[src/rtl/divider32_pkg.sv]
// Shared constants and enumerations for the 32-bit RV32M-style divider.
package divider32_pkg;
   localparam int XLEN  = 32;
   localparam int STEPS = 32;

   typedef enum logic [1:0] {
      OP_DIV  = 2'b00,
      OP_DIVU = 2'b01,
      OP_REM  = 2'b10,
      OP_REMU = 2'b11
   } op_e;

   typedef enum logic [1:0] {
      ST_IDLE,
      ST_CALC,
      ST_FIX,
      ST_DONE
   } state_e;
endpackage

[src/rtl/subtract32.sv]
// 32-bit subtractor used for the trial subtraction of each restoring step.
module subtract32 (
   input  logic [31:0] X,
   input  logic [31:0] Y,
   output logic [31:0] result
);
   assign result = X - Y;
endmodule

[src/rtl/divider32.sv]
// Multi-cycle restoring divider: one quotient bit per cycle, signed fix-up afterwards,
// divide-by-zero and signed overflow resolved at accept time.
module divider32
   import divider32_pkg::*;
#(
   parameter int XLEN = 32
) (
   input  logic            clk,
   input  logic            reset,
   input  logic            start,
   input  logic [1:0]      op,
   input  logic [XLEN-1:0] X,
   input  logic [XLEN-1:0] Y,
   output logic            busy,
   output logic            done,
   output logic [XLEN-1:0] result
);
   state_e          state_q, state_d;
   op_e             op_q, op_d;
   logic [XLEN:0]   r_q, r_d;
   logic [XLEN-1:0] d_q, d_d;
   logic [XLEN-1:0] q_q, q_d;
   logic [5:0]      cnt_q, cnt_d;
   logic            qneg_q, qneg_d;
   logic            rneg_q, rneg_d;
   logic [XLEN-1:0] result_q, result_d;

   op_e             op_in;
   logic            in_signed;
   logic [XLEN-1:0] x_mag, y_mag;
   logic            div_zero, sig_ovf;
   logic [XLEN:0]   shift_r;
   logic [XLEN-1:0] diff;
   logic            ge;
   logic [XLEN-1:0] quot_fix, rem_fix;

   assign op_in     = op_e'(op);
   assign in_signed = (op_in == OP_DIV) || (op_in == OP_REM);
   assign x_mag     = (in_signed && X[XLEN-1]) ? -X : X;
   assign y_mag     = (in_signed && Y[XLEN-1]) ? -Y : Y;
   assign div_zero  = (Y == '0);
   assign sig_ovf   = in_signed && (X == {1'b1, {(XLEN-1){1'b0}}}) && (Y == '1);

   assign shift_r = {r_q[XLEN-1:0], q_q[XLEN-1]};

   subtract32 u_sub (
      .X      (shift_r[XLEN-1:0]),
      .Y      (d_q),
      .result (diff)
   );

   // A set top bit in R would push the shifted value past 33 bits, so it always wins.
   assign ge = r_q[XLEN] | (shift_r >= {1'b0, d_q});

   assign quot_fix = qneg_q ? -q_q : q_q;
   assign rem_fix  = rneg_q ? -r_q[XLEN-1:0] : r_q[XLEN-1:0];

   always_comb begin
      state_d  = state_q;
      op_d     = op_q;
      r_d      = r_q;
      d_d      = d_q;
      q_d      = q_q;
      cnt_d    = cnt_q;
      qneg_d   = qneg_q;
      rneg_d   = rneg_q;
      result_d = result_q;
      case (state_q)
         ST_IDLE: begin
            if (start) begin
               op_d   = op_in;
               d_d    = y_mag;
               q_d    = x_mag;
               r_d    = '0;
               cnt_d  = '0;
               qneg_d = in_signed && (X[XLEN-1] ^ Y[XLEN-1]);
               rneg_d = in_signed && X[XLEN-1];
               if (div_zero) begin
                  result_d = op[1] ? X : '1;
                  state_d  = ST_DONE;
               end else if (sig_ovf) begin
                  result_d = op[1] ? '0 : X;
                  state_d  = ST_DONE;
               end else begin
                  state_d = ST_CALC;
               end
            end
         end
         ST_CALC: begin
            r_d   = ge ? {1'b0, diff} : shift_r;
            q_d   = {q_q[XLEN-2:0], ge};
            cnt_d = cnt_q + 6'd1;
            if (cnt_q == 6'(STEPS - 1))
               state_d = ST_FIX;
         end
         ST_FIX: begin
            result_d = ((op_q == OP_REM) || (op_q == OP_REMU)) ? rem_fix : quot_fix;
            state_d  = ST_DONE;
         end
         ST_DONE: state_d = ST_IDLE;
         default: state_d = ST_IDLE;
      endcase
   end

   always_ff @(posedge clk) begin
      if (reset) begin
         state_q  <= ST_IDLE;
         op_q     <= OP_DIV;
         r_q      <= '0;
         d_q      <= '0;
         q_q      <= '0;
         cnt_q    <= '0;
         qneg_q   <= 1'b0;
         rneg_q   <= 1'b0;
         result_q <= '0;
      end else begin
         state_q  <= state_d;
         op_q     <= op_d;
         r_q      <= r_d;
         d_q      <= d_d;
         q_q      <= q_d;
         cnt_q    <= cnt_d;
         qneg_q   <= qneg_d;
         rneg_q   <= rneg_d;
         result_q <= result_d;
      end
   end

   assign busy   = (state_q == ST_CALC) || (state_q == ST_FIX);
   assign done   = (state_q == ST_DONE);
   assign result = result_q;
endmodule

[config.mk]
export PLATFORM = asap7
export DESIGN_NAME = divider32
export DESIGN_NICKNAME = d
export VERILOG_FILES = /design/src/rtl/divider32_pkg.sv /design/src/rtl/subtract32.sv /design/src/rtl/divider32.sv
export SDC_FILE = /design/constraint.sdc
export NUM_CORES = 1
export LEC_CHECK = 0
export ABC_CLOCK_PERIOD_IN_PS = 300
export BUFFER_PORTS_ARGS = -buffer_cell BUFx2_ASAP7_75t_R
export CAP_MARGIN = 20
export CORE_ASPECT_RATIO = 0.8
export CORE_UTILIZATION = 56
export CORNER = BC
export DETAILED_ROUTE_END_ITERATION = 7
export GPL_TIMING_DRIVEN = 0
export HOLD_SLACK_MARGIN = 6.0
export PLACE_DENSITY = 0.85
export SLEW_MARGIN = 10
export SYNTH_ARGS = -nofsm -noshare
export SYNTH_HDL_FRONTEND = slang
export SYNTH_SLANG_ARGS = --single-unit
[constraint.sdc]
# times in ps, capacitances in fF
create_clock -name clk -period 300 [get_ports clk]
set_input_delay 0 -clock clk [delete_from_list [all_inputs] [get_ports clk]]
set_output_delay 0 -clock clk [all_outputs]
set_load 2 [all_outputs]
-- Word level (Yosys, flattened, before mapping)
Index checks and enable logic that the tools add are counted.
- $add $sub $neg: 6
- $lt $le $gt $ge: 1
- equal/unequal tests: 12
- mux-type cells: 23
- bitwise gates (word level): 2
- reduce and logical (&&, ||, !) cells: 17
- operators by type and width (kind ; count):
    $mux 32 ; 11
    $neg 32->32 ; 4
    $pmux 32 s2 ; 2
    $mux 33 ; 2
    $pmux 33 s2 ; 1
    $eq 32x32->1 const B ; 2
    $ge 33x32->1 ; 1
    $logic_not 32->1 ; 1
    $sub 32x32->32 ; 1
    $pmux 6 s2 ; 1
    $eq 2x2->1 const B ; 5
    $mux 2 ; 4
    $pmux 2 s4 ; 1
    $add 6x1->6 const B ; 1
    $eq 6x5->1 const B ; 1
    $mux 6 ; 1
    $reduce_and 2->1 ; 3
    $logic_and 1x1->1 ; 5
    $logic_not 2->1 ; 2
    $ne 2x2->1 const B ; 2
    $reduce_bool 2->1 ; 2
    $logic_or 1x1->1 ; 3
    $ne 3x3->1 const B ; 1
    $reduce_and 3->1 ; 1
    3 further kinds ; 3
- register bits after elaboration: 141
- input bits: 69
- logic and storage cells: 70

-- Longest topological paths before layout
Gate-level depths: netlist of run 1.
- depth in word-level cells: 8
- gate-level depth with buffers: 13
- gate-level depth less buffers: 12

-- Hierarchy
Synthesis of run 1 repeated with hierarchy kept, for this count alone.
- cells, all modules: 1712
- area total of the unflattened synthesis: 202.749 um^2
- by module, submodules not included (module ; times used ; cells an instance ; area each (um^2)):
    divider32 ; 1 ; 1414 ; 169.157
    subtract32 ; 1 ; 298 ; 33.592

-- Least setup slack after synthesis of run 1
No wires, ideal clock.
- kind: input port to flip-flop
- start point: input port Y[4]
- end point: register result_q[16], in the netlist result[16]
- setup time: 10.1 ps
- arrival time: 325.2 ps
- required time: 289.9 ps
- slack: -35.3 ps
- cell stages on the path: 12
- buffers on the path: 2
- path through: OR5x1 -> OR5x1 -> OR4x1 -> OR5x1 -> OR3x2 -> NOR3x2 -> OR4x1 -> BUFx3 -> NAND2x2 -> BUFx6f -> AO21x1 -> OA211x2
- longest elaborated chain between the ends: 4
- elaborated cells between the ends (all ways): 8
- those cells by class: 2 x eq/ne; 3 x mux; 3 x reduce/logical
- RTL lines (element ; line ; source):
    start: declaration ; divider32.sv:13 ; input logic [XLEN-1:0] Y,
    $eq 32x32->1 or $logic_not 32->1 (tied branches) ; divider32.sv:42, divider32.sv:41 ;
    $logic_and 1x1->1 or $mux 32 (tied branches) ; divider32.sv:42, divider32.sv:78 ;
    $ne 3x3->1 (no line) or $mux 32 (tied branches) ; n/a ;
    $reduce_and 3->1 (no line) or $pmux 32 s2 (tied branches) ; n/a ;
    end signal: assignment ; divider32.sv:125 ; result_q <= result_d;
    end: declaration ; divider32.sv:26 ; logic [XLEN-1:0] result_q, result_d;
Parallel ways exist; a longest one is shown, timed or not. The select of a mux whose other input is x is not followed.
A chain may end at the register's enable or synchronous reset.

-- Worst setup path after layout of run 1
- start point: register d_q[0]
- end point: register r_q[26]
- longest elaborated chain between the ends: 4
- elaborated cells between the ends (all ways): 5
- those cells by class: 1 x add/sub; 1 x order compare; 2 x mux; 1 x bitwise
- RTL lines (element ; line ; source):
    start: declaration ; divider32.sv:21 ; logic [XLEN-1:0] d_q, d_d;
    start signal: assignment ; divider32.sv:110 ; d_q <= '0;
    start signal: assignment ; divider32.sv:120 ; d_q <= d_d;
    $ge 33x32->1 ; divider32.sv:53 ; assign ge = r_q[XLEN] | (shift_r >= {1'b0, d_q});
    $or 1x1->1 ; divider32.sv:53 ;
    $mux 33 (*) ; divider32.sv:90 ; r_d = ge ? {1'b0, diff} : shift_r;
    $pmux 33 s2 (*) ; divider32.sv:68 ; case (state_q)
    end signal: assignment ; divider32.sv:119 ; r_q <= r_d;
    end: declaration ; divider32.sv:20 ; logic [XLEN:0] r_q, r_d;
Mark *: on every way between the ends. The rest lies on a longest branch, timed or not.

==> results by group, run 1 <==
Outcome
  – Status: finished with violations
  – Violated checks: negative setup slack

Yosys
  – Synth cell types: 37
  – Syn Nets: 1518
  – Top FF cell, synth: DFFHQNx1
  – Number of synthesized register bits: 139
  – Ys async rst share: 0%
  – Synth Instances: 1448
  – Synth warnings: 1
  – Top-area cell type share of the netlist area: 23.1%
  – Avg Inst Size Synth: 0.121 um^2
  – Cells taking the most area after synthesis: DFFHQNx1 (23%), XNOR2x2 (12%), AO21x1 (9.8%)
  – Dominant cell by count in the synthesized netlist: AO21x1
  – Cell taking the most area after synthesis: DFFHQNx1
  – Sequential-to-total area share from yosys stat: 23.1%
  – Syn Std Cell Area: 176 um^2
  – Post-synth top cells: AO21x1 (197), DFFHQNx1 (139), XNOR2x2 (134), BUFx2 (107)

Clock tree
  – Clk Tree Root Cell: BUFx4
  – Htree depth: 4
  – Clock latency on the worst-skew pair: 65 ps
  – CTS Buf Count: 17
  – Clk slew on worst S/H paths: 13 ps
  – CTS Buffer Depth: 2
  – TritonCTS Sinks: 139
  – TritonCTS clock tree: done

Power
  – Psw: 0.000972 W
  – Switch share: 32.6%
  – Combinational power share: 43.8%
  – Static leakage: 161 nW
  – Flop pwr share: 28.4%
  – P_int: 0.00201 W
  – Power Dens Cells: 13900 mW/mm^2
  – Max VDD drop: 6090 uV
  – Clk pwr share: 27.8%

Finish
  – Layout Area Growth over Synthesis: 22.2%
  – Fin nets: 1895
  – Final core occ: 69.3%
  – Fraction of layout cells with a size suffix above 1: 59.7%
  – Final Non-Filler Cells: 1953
  – Antenna fix cells: 0

Drt
  – Vias per cell: 8.96
  – DRT iter0 DRCs: 657
  – Drt wl/cell: 3.07 um
  – DRC viols: 0
  – Routed vias: 17500
  – Antenna-violating nets left: 0
  – Initial DRT Pass Iterations: 5
  – Wirelength, routed: 6.00 mm

Global route
  – Largest net degree at the start of global routing: 17
  – Remaining Overflow, GRT: 0
  – First-pass GRT wire length: 8.22 mm
  – Vias in the first global route: 14500
  – Gr usage total: 16.9%

STA
  – Fmax: 3.28 GHz
  – Final worst slack: -5.27 ps
  – Setup Total Neg Slack: -32.2 ps
  – Final clock skew: 4.29 ps
  – # setup viols final: 18
  – Final number of hold-violating endpoints: 0
  – RSZ-0062 raised after global routing: true
  – Post-route clock period utilization: 102%
  – Slew Limit Fails: 0
  – Tmin final: 305 ps
  – Worst rel slew slack: 78.8%
  – Slew @ Worst Pin: 67.7 ps

Placement
  – Dpl hpwl: 3.88 mm
  – I/O Buffers: 100
  – Dpl cells: 1664
  – GPL Wtd Cong: 0.634

Die
  – Core outline area: 310 um^2
  – Initial core utilization: 56.8%
  – Cell Rows: 58
  – Die ar.: 389 um^2
  – Die Wd: 21.8 um
  – Die height: 17.8 um
  – I/O pin count: 103

Worst setup path
  – Worst Setup EP: r_q[26]$_SDFFE_PP0P_
  – Startpoint types: flop
  – R2R setup slack: -5 ps
  – Worst reg2reg path depth: 12
  – Crit path capture type: flop
  – Setup crit start: d_q[0]$_SDFFE_PP0P_
  – FF-to-FF End: r_q[26]$_SDFFE_PP0P_
  – WP data arrival: 362 ps
  – Req. time, crit path: 357 ps
  – CP max FO: 4
  – Reg-to-Reg Start: d_q[0]$_SDFFE_PP0P_
  – CP Class: reg -> reg

Flow run
  – Max-Cap Viols: 0

Min path
  – Worst hold-check path type: in -> reg
cell families (layout without fill, tap and decap cells):
group / after synthesis / in the layout / synth area share, %
compound gates: 489 / 489 / 30.4
fa+ha+maj: 31 / 31 / 2.36
flops: 139 / 139 / 23.1
xor+xnor: 171 / 171 / 15.6
simple gates: 419 / 419 / 21.7
buf+inv: 199 / 588 / 6.84
critical path, cell delays in order (launching register included):
cell      delay, ps
DFFHQNx1         41
INVx2            12
AND2x4           16
FAx1             18
MAJx2            28
MAJx2            24
AO21x2           24
AO21x2           24
AO21x2           23
AO21x1           20
XOR2x2           20
OR3x1            20
OA211x2          25
cells in the final DEF (no fill, tap or decap), types with 4 or more instances in the layout:
cell	Yosys	routed
AND3x1	55	54
OR2x2	33	32
XNOR2x2	134	134
BUFx10	0	16
DFFHQNx2	0	22
OAI21x1	23	23
INVx1	89	74
XOR2x2	37	37
OR3x1	55	55
MAJx2	30	30
AO32x1	20	20
AOI21x1	24	24
AND5x1	9	6
BUFx4f	0	6
NAND2x1	56	53
NOR2x1	64	64
OA21x2	65	65
OR4x1	8	7
DFFHQNx1	139	117
AO21x2	0	4
AO22x1	6	6
AO221x1	11	9
AO21x1	197	193
AND4x1	26	25
INVx2	0	15
OA211x2	100	100
BUFx6f	1	11
AND2x2	100	97
OR5x1	9	8
BUFx2	107	390
OA222x2	36	36
BUFx3	2	66
NAND2x2	1	4
worst min-delay path by stage:
| stage | from | depth (start not counted) | slack, ps | endpoint |
|---|---|---|---|---|
| global placement | Y[30] | 3 | 27 | d_q[30]$_SDFFE_PP0P_ |
| global route | X[22] | 6 | 6 | q_q[22]$_SDFFE_PP0P_ |
| floorplan | Y[17] | 2 | 12 | d_q[17]$_SDFFE_PP0P_ |
| CTS | X[22] | 6 | 6 | q_q[22]$_SDFFE_PP0P_ |
| finish | X[22] | 6 | 8 | q_q[22]$_SDFFE_PP0P_ |
| detailed placement | Y[30] | 3 | 27 | d_q[30]$_SDFFE_PP0P_ |
metal layers:
metal  GRT usage [%]  vias up  wire, um
M4              9.04      397      1280
M2              38.8     8815      1750
M5              3.43       38       233
M3              31.8     2311      2710
M1                 -     5944         -
M6                 0        2        31
M7                 0        -         1
area by class of cell:
type,instances,area (um^2)
Tap cell,116,3.38
Inverter,89,4.11
Clock inverter,5,0.642
Clock buffer,26,5.45
Buffer,109,8.82
Sequential cell,139,40.9
Timing Repair Buffer,359,27.1
Multi-Input combinational cell,1110,124
Fill cell,1332,94.9
power by group through the flow:
stage | logic, W | registers [W] | clock network (W)
after floorplan | 0.000939 | 0.000848 | 0
after global placement | 0.00109 | 0.000860 | 0
after detailed placement | 0.00110 | 0.000861 | 0
after CTS | 0.00121 | 0.000840 | 0.000820
after global routing | 0.00133 | 0.000847 | 0.000850
final | 0.00131 | 0.000846 | 0.000828
per-stage QoR:
stage / hold WS (ps) / power (W) / setup WS [ps] / cell area, um^2
after floorplan: 11.9 / 0.00179 / -22.7 / 176
after global placement: 27.0 / 0.00195 / -69.1 / 187
after detailed placement: 27.4 / 0.00196 / -70.4 / 187
after CTS: 6.05 / 0.00287 / 0.619 / 210
after global routing: 5.66 / 0.00302 / -10.6 / 215
final: 7.82 / 0.00298 / -5.27 / 215
state kept, by name, indices dropped and copies added, names as in the netlist:
register,flops
cnt_q,6
d_q,32
op_q,1
q_q,32
qneg_q,1
r_q,32
result,32
rneg_q,1
state_q,2
repair_timing:
action                                 in CTS  in global routing
pin swaps                                   8                 41
setup endpoints to repair                  51                 52
endpoints found under the hold margin     111                  1
hold buffers                              203                  1
gates resized for setup                    36                 41
cloned                                      0                  2
setup buffers                              18                 35
(Power assumes the default switching activity.)
==> run 2, diff against run 1 <==
Settings changed: MAX_ROUTING_LAYER set to M5.
==> run 2 against run 1 <==
Net effect:
- the run still ends with negative setup slack unresolved
- sequential share of layout area about the same
- clock skew increased by 0.27 ps
- critical path depth unchanged
- via count decreased by 1.3%
- critical path type unchanged
- critical endpoint is now r_q[30]$_SDFFE_PP0P_
- largest cell class unchanged
==> results by group, run 2 (synthesized netlist as in run 1, its figures left out) <==
Outcome
  – Status: finished with violations
  – Violated checks: negative setup slack

Clock tree
  – CTS Buffer Depth: 2 (unchanged)
  – Clock latency on the worst-skew pair: 66 ps (about the same)
  – TritonCTS Sinks: 139 (unchanged)
  – Clk slew on worst S/H paths: 12 ps (about the same)
  – Htree depth: 4 (unchanged)
  – CTS Buf Count: 17 (unchanged)
  – TritonCTS clock tree: done
  – Clk Tree Root Cell: BUFx4

Min path
  – Worst hold-check path type: in -> reg
  – Hold Crit Start: X[22]
  – Hold Path Sink: q_q[22]$_SDFFE_PP0P_
  – Hold Path Depth: 6 (unchanged)

Die
  – Core outline area: 310 um^2 (unchanged)
  – Die height: 17.8 um (unchanged)
  – Die Wd: 21.8 um (unchanged)
  – I/O pin count: 103 (unchanged)
  – Initial core utilization: 56.8% (unchanged)
  – Die ar.: 389 um^2 (unchanged)
  – Cell Rows: 58 (unchanged)

Power
  – Static leakage: 161 nW (-0.18%)
  – Max VDD drop: 6240 uV (+2.5%)
  – Pwr Total: 0.00298 W (about the same)
  – Power Dens Cells: 13900 mW/mm^2 (about the same)

Worst setup path
  – Reg-to-Reg Start: d_q[0]$_SDFFE_PP0P_
  – CP bufs+invs: 1 (unchanged)
  – Crit path capture type: flop
  – Setup crit start: d_q[0]$_SDFFE_PP0P_
  – Kind of cell adding the most delay to the critical path: compound AO/OA/AOI/OAI gates
  – R2R setup slack: -4 ps (+2 ps)
  – Startpoint types: flop
  – CP most frequent cell: MAJx2
  – FF-to-FF End: r_q[30]$_SDFFE_PP0P_
  – Crit-path cells: INVx2, AND2x4, FAx1, MAJx2, MAJx2, AO21x2, AO31x2, AO32x1, AO21x1, AO221x1, XOR2x2, OA211x2
  – CP max FO: 4 (unchanged)
  – Req. time, crit path: 356 ps (about the same)
  – CP Class: reg -> reg
  – WP data arrival: 359 ps (-2 ps)
  – Max stage delay on crit path: 42 ps (about the same)
  – Worst reg2reg path depth: 12 (unchanged)
  – Worst path slowest cell: DFFHQNx1

STA
  – Slew Limit Fails: 0 (unchanged)
  – # setup viols final: 25 (+7)
  – Final number of hold-violating endpoints: 0 (unchanged)
  – RSZ-0062 raised after global routing: true
  – Fmax: 3.29 GHz (+0.54%)
  – Final worst slack: -3.62 ps (+1.65 ps)
  – Tmin final: 304 ps (-1.65 ps)
  – Slew @ Worst Pin: 65.1 ps (-2.63 ps)
  – Post-route clock period utilization: 101% (-0.55 points)
  – Min Hold Slack: 7.13 ps (-0.691 ps)
  – Final clock skew: 4.56 ps (+0.272 ps)
  – Worst rel slew slack: 79.7% (+0.82 points)

Global route
  – Vias in the first global route: 14300 (-0.91%)
  – First-pass GRT wire length: 8.23 mm (+0.13%)
  – Largest net degree at the start of global routing: 17 (unchanged)
  – Gr usage total: 22.1% (+5.2 points)
  – Remaining Overflow, GRT: 0 (unchanged)

Finish
  – Most common cell after layout, fill and taps aside: BUFx2
  – Antenna fix cells: 0 (unchanged)
  – Most frequent cells in the layout: BUFx2 (390), AO21x1 (192), XNOR2x2 (134), DFFHQNx1 (117), OA211x2 (100)
  – Final Non-Filler Cells: 1950 (-0.15%)
  – Fraction of layout cells with a size suffix above 1: 59.7% (about the same)
  – Fin nets: 1892 (-0.16%)
  – Layout Area Growth over Synthesis: 22.0%

Drt
  – Vias per cell: 8.86 (-1.2%)
  – Initial DRT Pass Iterations: 6 (+1)
  – Wirelength, routed: 5.96 mm (-0.67%)
  – DRC viols: 0 (unchanged)
  – Routed vias: 17300 (-1.3%)
  – DRT iter0 DRCs: 687 (+4.6%)
  – M4 WL: 1.25 mm (-2.5%)
  – DR top layer: M5
  – Antenna-violating nets left: 0 (unchanged)
  – Drt wl/cell: 3.06 um (-0.51%)
  – WL M2: 1.79 mm (+2.8%)
  – DR WL M3: 2.72 mm (+0.11%)

Placement
  – Setup WS pre-CTS: -70.5 ps (-0.122 ps)
  – Dpl hpwl: 3.88 mm (unchanged)
  – Dpl cells: 1664 (unchanged)
  – GPL Wtd Cong: 0.723 (+14%)
  – I/O Buffers: 100 (unchanged)

Flow run
  – Max-Cap Viols: 0 (unchanged)
run 2: cell types whose count changed in the layout (fill, tap and decap cells not counted), sizes merged:
cell | previous run | this run
BUF | 494 | 491
run 2: final cells by class:
type                    instances  area (um^2)
clock inverters                 5        0.642
clock buffers                  26         5.45
well taps                     116         3.38
multi-input cells            1110          124
inverters                      89         4.11
plain buffers                 109         8.82
fillers                      1332         95.1
flip-flops and latches        139         40.9
repair buffers                356         26.9
run 2: how the worst max path moves through the flow:
stage	endpoint	slack (ps)	depth (start not counted)
3_3_place_gp	result[13]$_SDFFE_PP0P_	-69	13
3_5_place_dp	result[13]$_SDFFE_PP0P_	-71	13
4_1_cts	result[28]$_SDFFE_PP0P_	0.5	11
5_1_grt	r_q[26]$_SDFFE_PP0P_	-8	12
6_report	r_q[30]$_SDFFE_PP0P_	-4	12
2_1_floorplan	result[16]$_SDFFE_PP0P_	-23	12
run 2: through the flow:
stage / instance area (um^2) / utilization, % / TNS [ps]
after global placement: 187 / 60.3 / -3199
after floorplan: 176 / - / -711
after global routing: 214 / 69.3 / -113
after detailed placement: 187 / 60.3 / -3262
after CTS: 210 / 68.0 / 0
final: 214 / 69.3 / -44.2
run 2: timing repair:
| action | 4_1_cts | 5_1_grt |
|---|---|---|
| cloned | 0 | 2 |
| setup buffers | 18 | 32 |
| pin swaps | 8 | 40 |
| gates resized for setup | 36 | 42 |
| hold buffers | 203 | 1 |
| setup endpoints to repair | 51 | 52 |
| endpoints found under the hold margin | 111 | 1 |
run 2: per-layer routing:
layer | GRT usage (%) | vias to the layer above
M2 | 38.9 | 8878
M3 | 31.9 | 2124
M5 | 3.22 | 0
M6 | - | 0
M7 | - | -
M1 | - | 5938
M4 | 9.11 | 336
run 2: report_power, final:
| part | internal, W | total (W) | switching (W) |
|---|---|---|---|
| logic | 0.000708 | 0.00130 | 0.000595 |
| clock network | 0.000517 | 0.000831 | 0.000314 |
| registers | 0.000782 | 0.000846 | 0.0000645 |
| total | 0.00201 | 0.00298 | 0.000973 |
run 2: worst reg2reg max path: cells and delay by family, from the launching register on:
| family | cells | stage delay [ps] |
|---|---|---|
| AO/OA/AOI/OAI | 6 | 129 |
| adder cells (fa/ha/maj) | 3 | 71 |
| flip-flops | 1 | 42 |
| XOR/XNOR | 1 | 25 |
| AND/OR/NAND/NOR | 1 | 16 |
| buffers and inverters | 1 | 12 |
==> run 3, diff against run 2 <==
Settings changed: PLACE_DENSITY 0.85 to 0.8.
==> run 3 against run 2 <==
Net effect:
- the run still ends with negative setup slack unresolved
- critical path type unchanged
- highest routed layer unchanged
- register-to-register slack about the same
- largest power group unchanged
- first-iteration DRC count down 19%
- critical path depth unchanged
- final cell count did not move
- sequential cell count did not move
- setup slack got worse by 0.31 ps
- die area unchanged
- critical endpoint is now r_q[7]$_SDFFE_PP0P_
- cell area hardly changed
- global-route usage fell by 0.36 points
- via count fell by 2.9%
- utilization decreased by 0.057 points
==> results by group, run 3 (synthesized netlist as in run 1, its figures left out) <==
Die
  – Core outline area: 310 um^2 (unchanged)
  – Die Wd: 21.8 um (unchanged)
  – I/O pin count: 103 (unchanged)
  – Initial core utilization: 56.8% (unchanged)
  – Cell Rows: 58 (unchanged)
  – Die height: 17.8 um (unchanged)
  – Die ar.: 389 um^2 (unchanged)

Worst setup path
  – Worst path slowest cell: DFFHQNx2
  – WP data arrival: 356 ps (-3 ps)
  – Req. time, crit path: 352 ps (-3 ps)
  – Crit path capture type: flop
  – Startpoint types: flop
  – CP Class: reg -> reg
  – Max stage delay on crit path: 54 ps (+12 ps)
  – Crit-path cells: XNOR2x2, AND4x1, AND2x2, AND5x1, AO21x1, OA21x2, AOI211x1, BUFx6f, OR2x6, BUFx6f, OA222x2, NOR2x1
  – CP max FO: 7 (+3)
  – CP most frequent cell: BUFx6f

Placement
  – Setup WS pre-CTS: -70.3 ps (+0.197 ps)
  – Dpl hpwl: 3.93 mm (+1.5%)
  – I/O Buffers: 100 (unchanged)
  – GPL Wtd Cong: 0.753 (+4.1%)

STA
  – Final worst slack: -3.93 ps (-0.307 ps)
  – # setup viols final: 15 (-40%)
  – Final number of hold-violating endpoints: 0 (unchanged)
  – Min Hold Slack: 8.09 ps (+0.957 ps)
  – RSZ-0062 raised after global routing: true
  – Post-route clock period utilization: 101% (+0.10 points)
  – Fmax: 3.29 GHz (-0.10%)
  – Slew Limit Fails: 0 (unchanged)
  – Worst rel slew slack: 79.1% (-0.58 points)
  – Final clock skew: 5.57 ps (+1.01 ps)
  – Slew @ Worst Pin: 67.0 ps (+1.86 ps)
  – Tmin final: 304 ps (+0.307 ps)

Clock tree
  – CTS Buf Count: 17 (unchanged)
  – Clk Tree Root Cell: BUFx4
  – Clk slew on worst S/H paths: 14 ps (+2 ps)
  – Clock latency on the worst-skew pair: 67 ps (about the same)
  – TritonCTS Sinks: 139 (unchanged)
  – TritonCTS clock tree: done
  – CTS Buffer Depth: 2 (unchanged)
  – Htree depth: 4 (unchanged)

Drt
  – Antenna-violating nets left: 0 (unchanged)
  – WL M2: 1.82 mm (+1.3%)
  – Initial DRT Pass Iterations: 4 (-2)
  – DRC viols: 0 (unchanged)
  – DR WL M3: 2.46 mm (-9.3%)
  – Vias per cell: 8.60 (-2.9%)
  – Routed vias: 16800 (-2.9%)
  – DRT iter0 DRCs: 559 (-19%)
  – M4 WL: 1.19 mm (-4.4%)
  – Wirelength, routed: 5.61 mm (-6.0%)
  – Drt wl/cell: 2.88 um (-6.0%)

Global route
  – First-pass GRT wire length: 8.12 mm (-1.3%)
  – Gr usage total: 21.7% (-0.36 points)
  – Largest net degree at the start of global routing: 17 (unchanged)
  – Remaining Overflow, GRT: 0 (unchanged)
  – Vias in the first global route: 14300 (+0.049%)

Finish
  – Layout Area Growth over Synthesis: 21.9% (about the same)
  – Fillers: 1418 (+6.5%)
  – Fraction of layout cells with a size suffix above 1: 59.3% (-0.38 points)
  – Antenna fix cells: 0 (unchanged)
  – Fin nets: 1892 (unchanged)
  – Most common cell after layout, fill and taps aside: BUFx2
  – Most frequent cells in the layout: BUFx2 (391), AO21x1 (194), XNOR2x2 (134), DFFHQNx1 (120), OA211x2 (100)

Outcome
  – Status: finished with violations
  – Violated checks: negative setup slack

Flow run
  – Max-Cap Viols: 0 (unchanged)

Power
  – Max VDD drop: 5750 uV (-7.9%)
  – Static leakage: 161 nW (-0.20%)
  – Pwr Total: 0.00298 W (about the same)
  – Power Dens Cells: 13900 mW/mm^2 (+0.17%)

Min path
  – Worst hold-check path type: in -> reg
==> run 3: changes by cell type in the layout (fill, tap and decap cells not counted), moves of 2 or more <==
cell and change:
INVx2 -2, DFFHQNx1 +3, BUFx4f -2, AND2x2 +2, INVx3 -2, BUFx12 +4
INVx1 +2, AO21x1 +2, AO21x2 -2, DFFHQNx2 -3, AND2x4 -2
==> run 3: path summary, 6_finish.rpt <==
path                            cells past startpoint                  start                      to  slack, ps
worst max-delay path                               12   d_q[22]$_SDFFE_PP0P_     r_q[7]$_SDFFE_PP0P_         -4
worst min-delay path                                5                   X[8]  result[8]$_SDFFE_PP0P_          8
worst max register to register                     12   d_q[22]$_SDFFE_PP0P_     r_q[7]$_SDFFE_PP0P_         -4
worst min register to register                      2  cnt_q[5]$_SDFFE_PP0P_   cnt_q[5]$_SDFFE_PP0P_         49
==> run 3: worst max-delay path: cells and delay by family, from the launching register on <==
family / cells / cell delay (ps)
XOR/XNOR: 1 / 29
AND/OR/NAND/NOR: 5 / 102
buffers and inverters: 2 / 35
AO/OA/AOI/OAI: 4 / 67
flip-flops: 1 / 54
==> run 3: routing by layer <==
metal,vias to the layer above,share of wire [%],GRT usage [%]
M5,0,2.4,2.92
M7,-,0,-
M3,1865,44,30.7
M6,0,0,-
M1,5938,-,-
M4,202,21,8.66
M2,8766,32,39.5
==> run 3: area by class of cell <==
cell class / instances / area (um^2) / area share (%)
Buffer: 109 / 8.82 / 4.12
Inverter: 89 / 4.08 / 1.91
Multi-Input combinational cell: 1110 / 124 / 58.0
Sequential cell: 139 / 40.8 / 19.1
Clock buffer: 27 / 5.72 / 2.67
Clock inverter: 4 / 0.394 / 0.184
Timing Repair Buffer: 356 / 26.8 / 12.5
Tap cell: 116 / 3.38 / 1.58
==> run 3: per-stage QoR <==
stage	std cells	cell area [um^2]	TNS, ps	utilization [%]
6_report	1950	214	-27.2	69.2
4_1_cts	1926	211	0	68.3
5_1_grt	1950	214	-95.9	69.2
3_3_place_gp	1664	187	-3131	60.3
2_1_floorplan	1448	176	-711	-
3_5_place_dp	1664	187	-3235	60.3
==> run 3: power breakdown <==
part | switching, W | internal, W | total, W
logic | 0.000582 | 0.000703 | 0.00129
clock network | 0.000308 | 0.000545 | 0.000853
registers | 0.0000632 | 0.000781 | 0.000844
==> run 3: repair_timing <==
item                                    in CTS  in global routing
pin swaps                                    8                 32
setup buffers                               27                 23
resized for setup                           42                 27
hold buffers                               205                  0
cloned                                       0                  2
hold endpoints to repair                   112                  0
endpoints found under the setup margin      49                 56
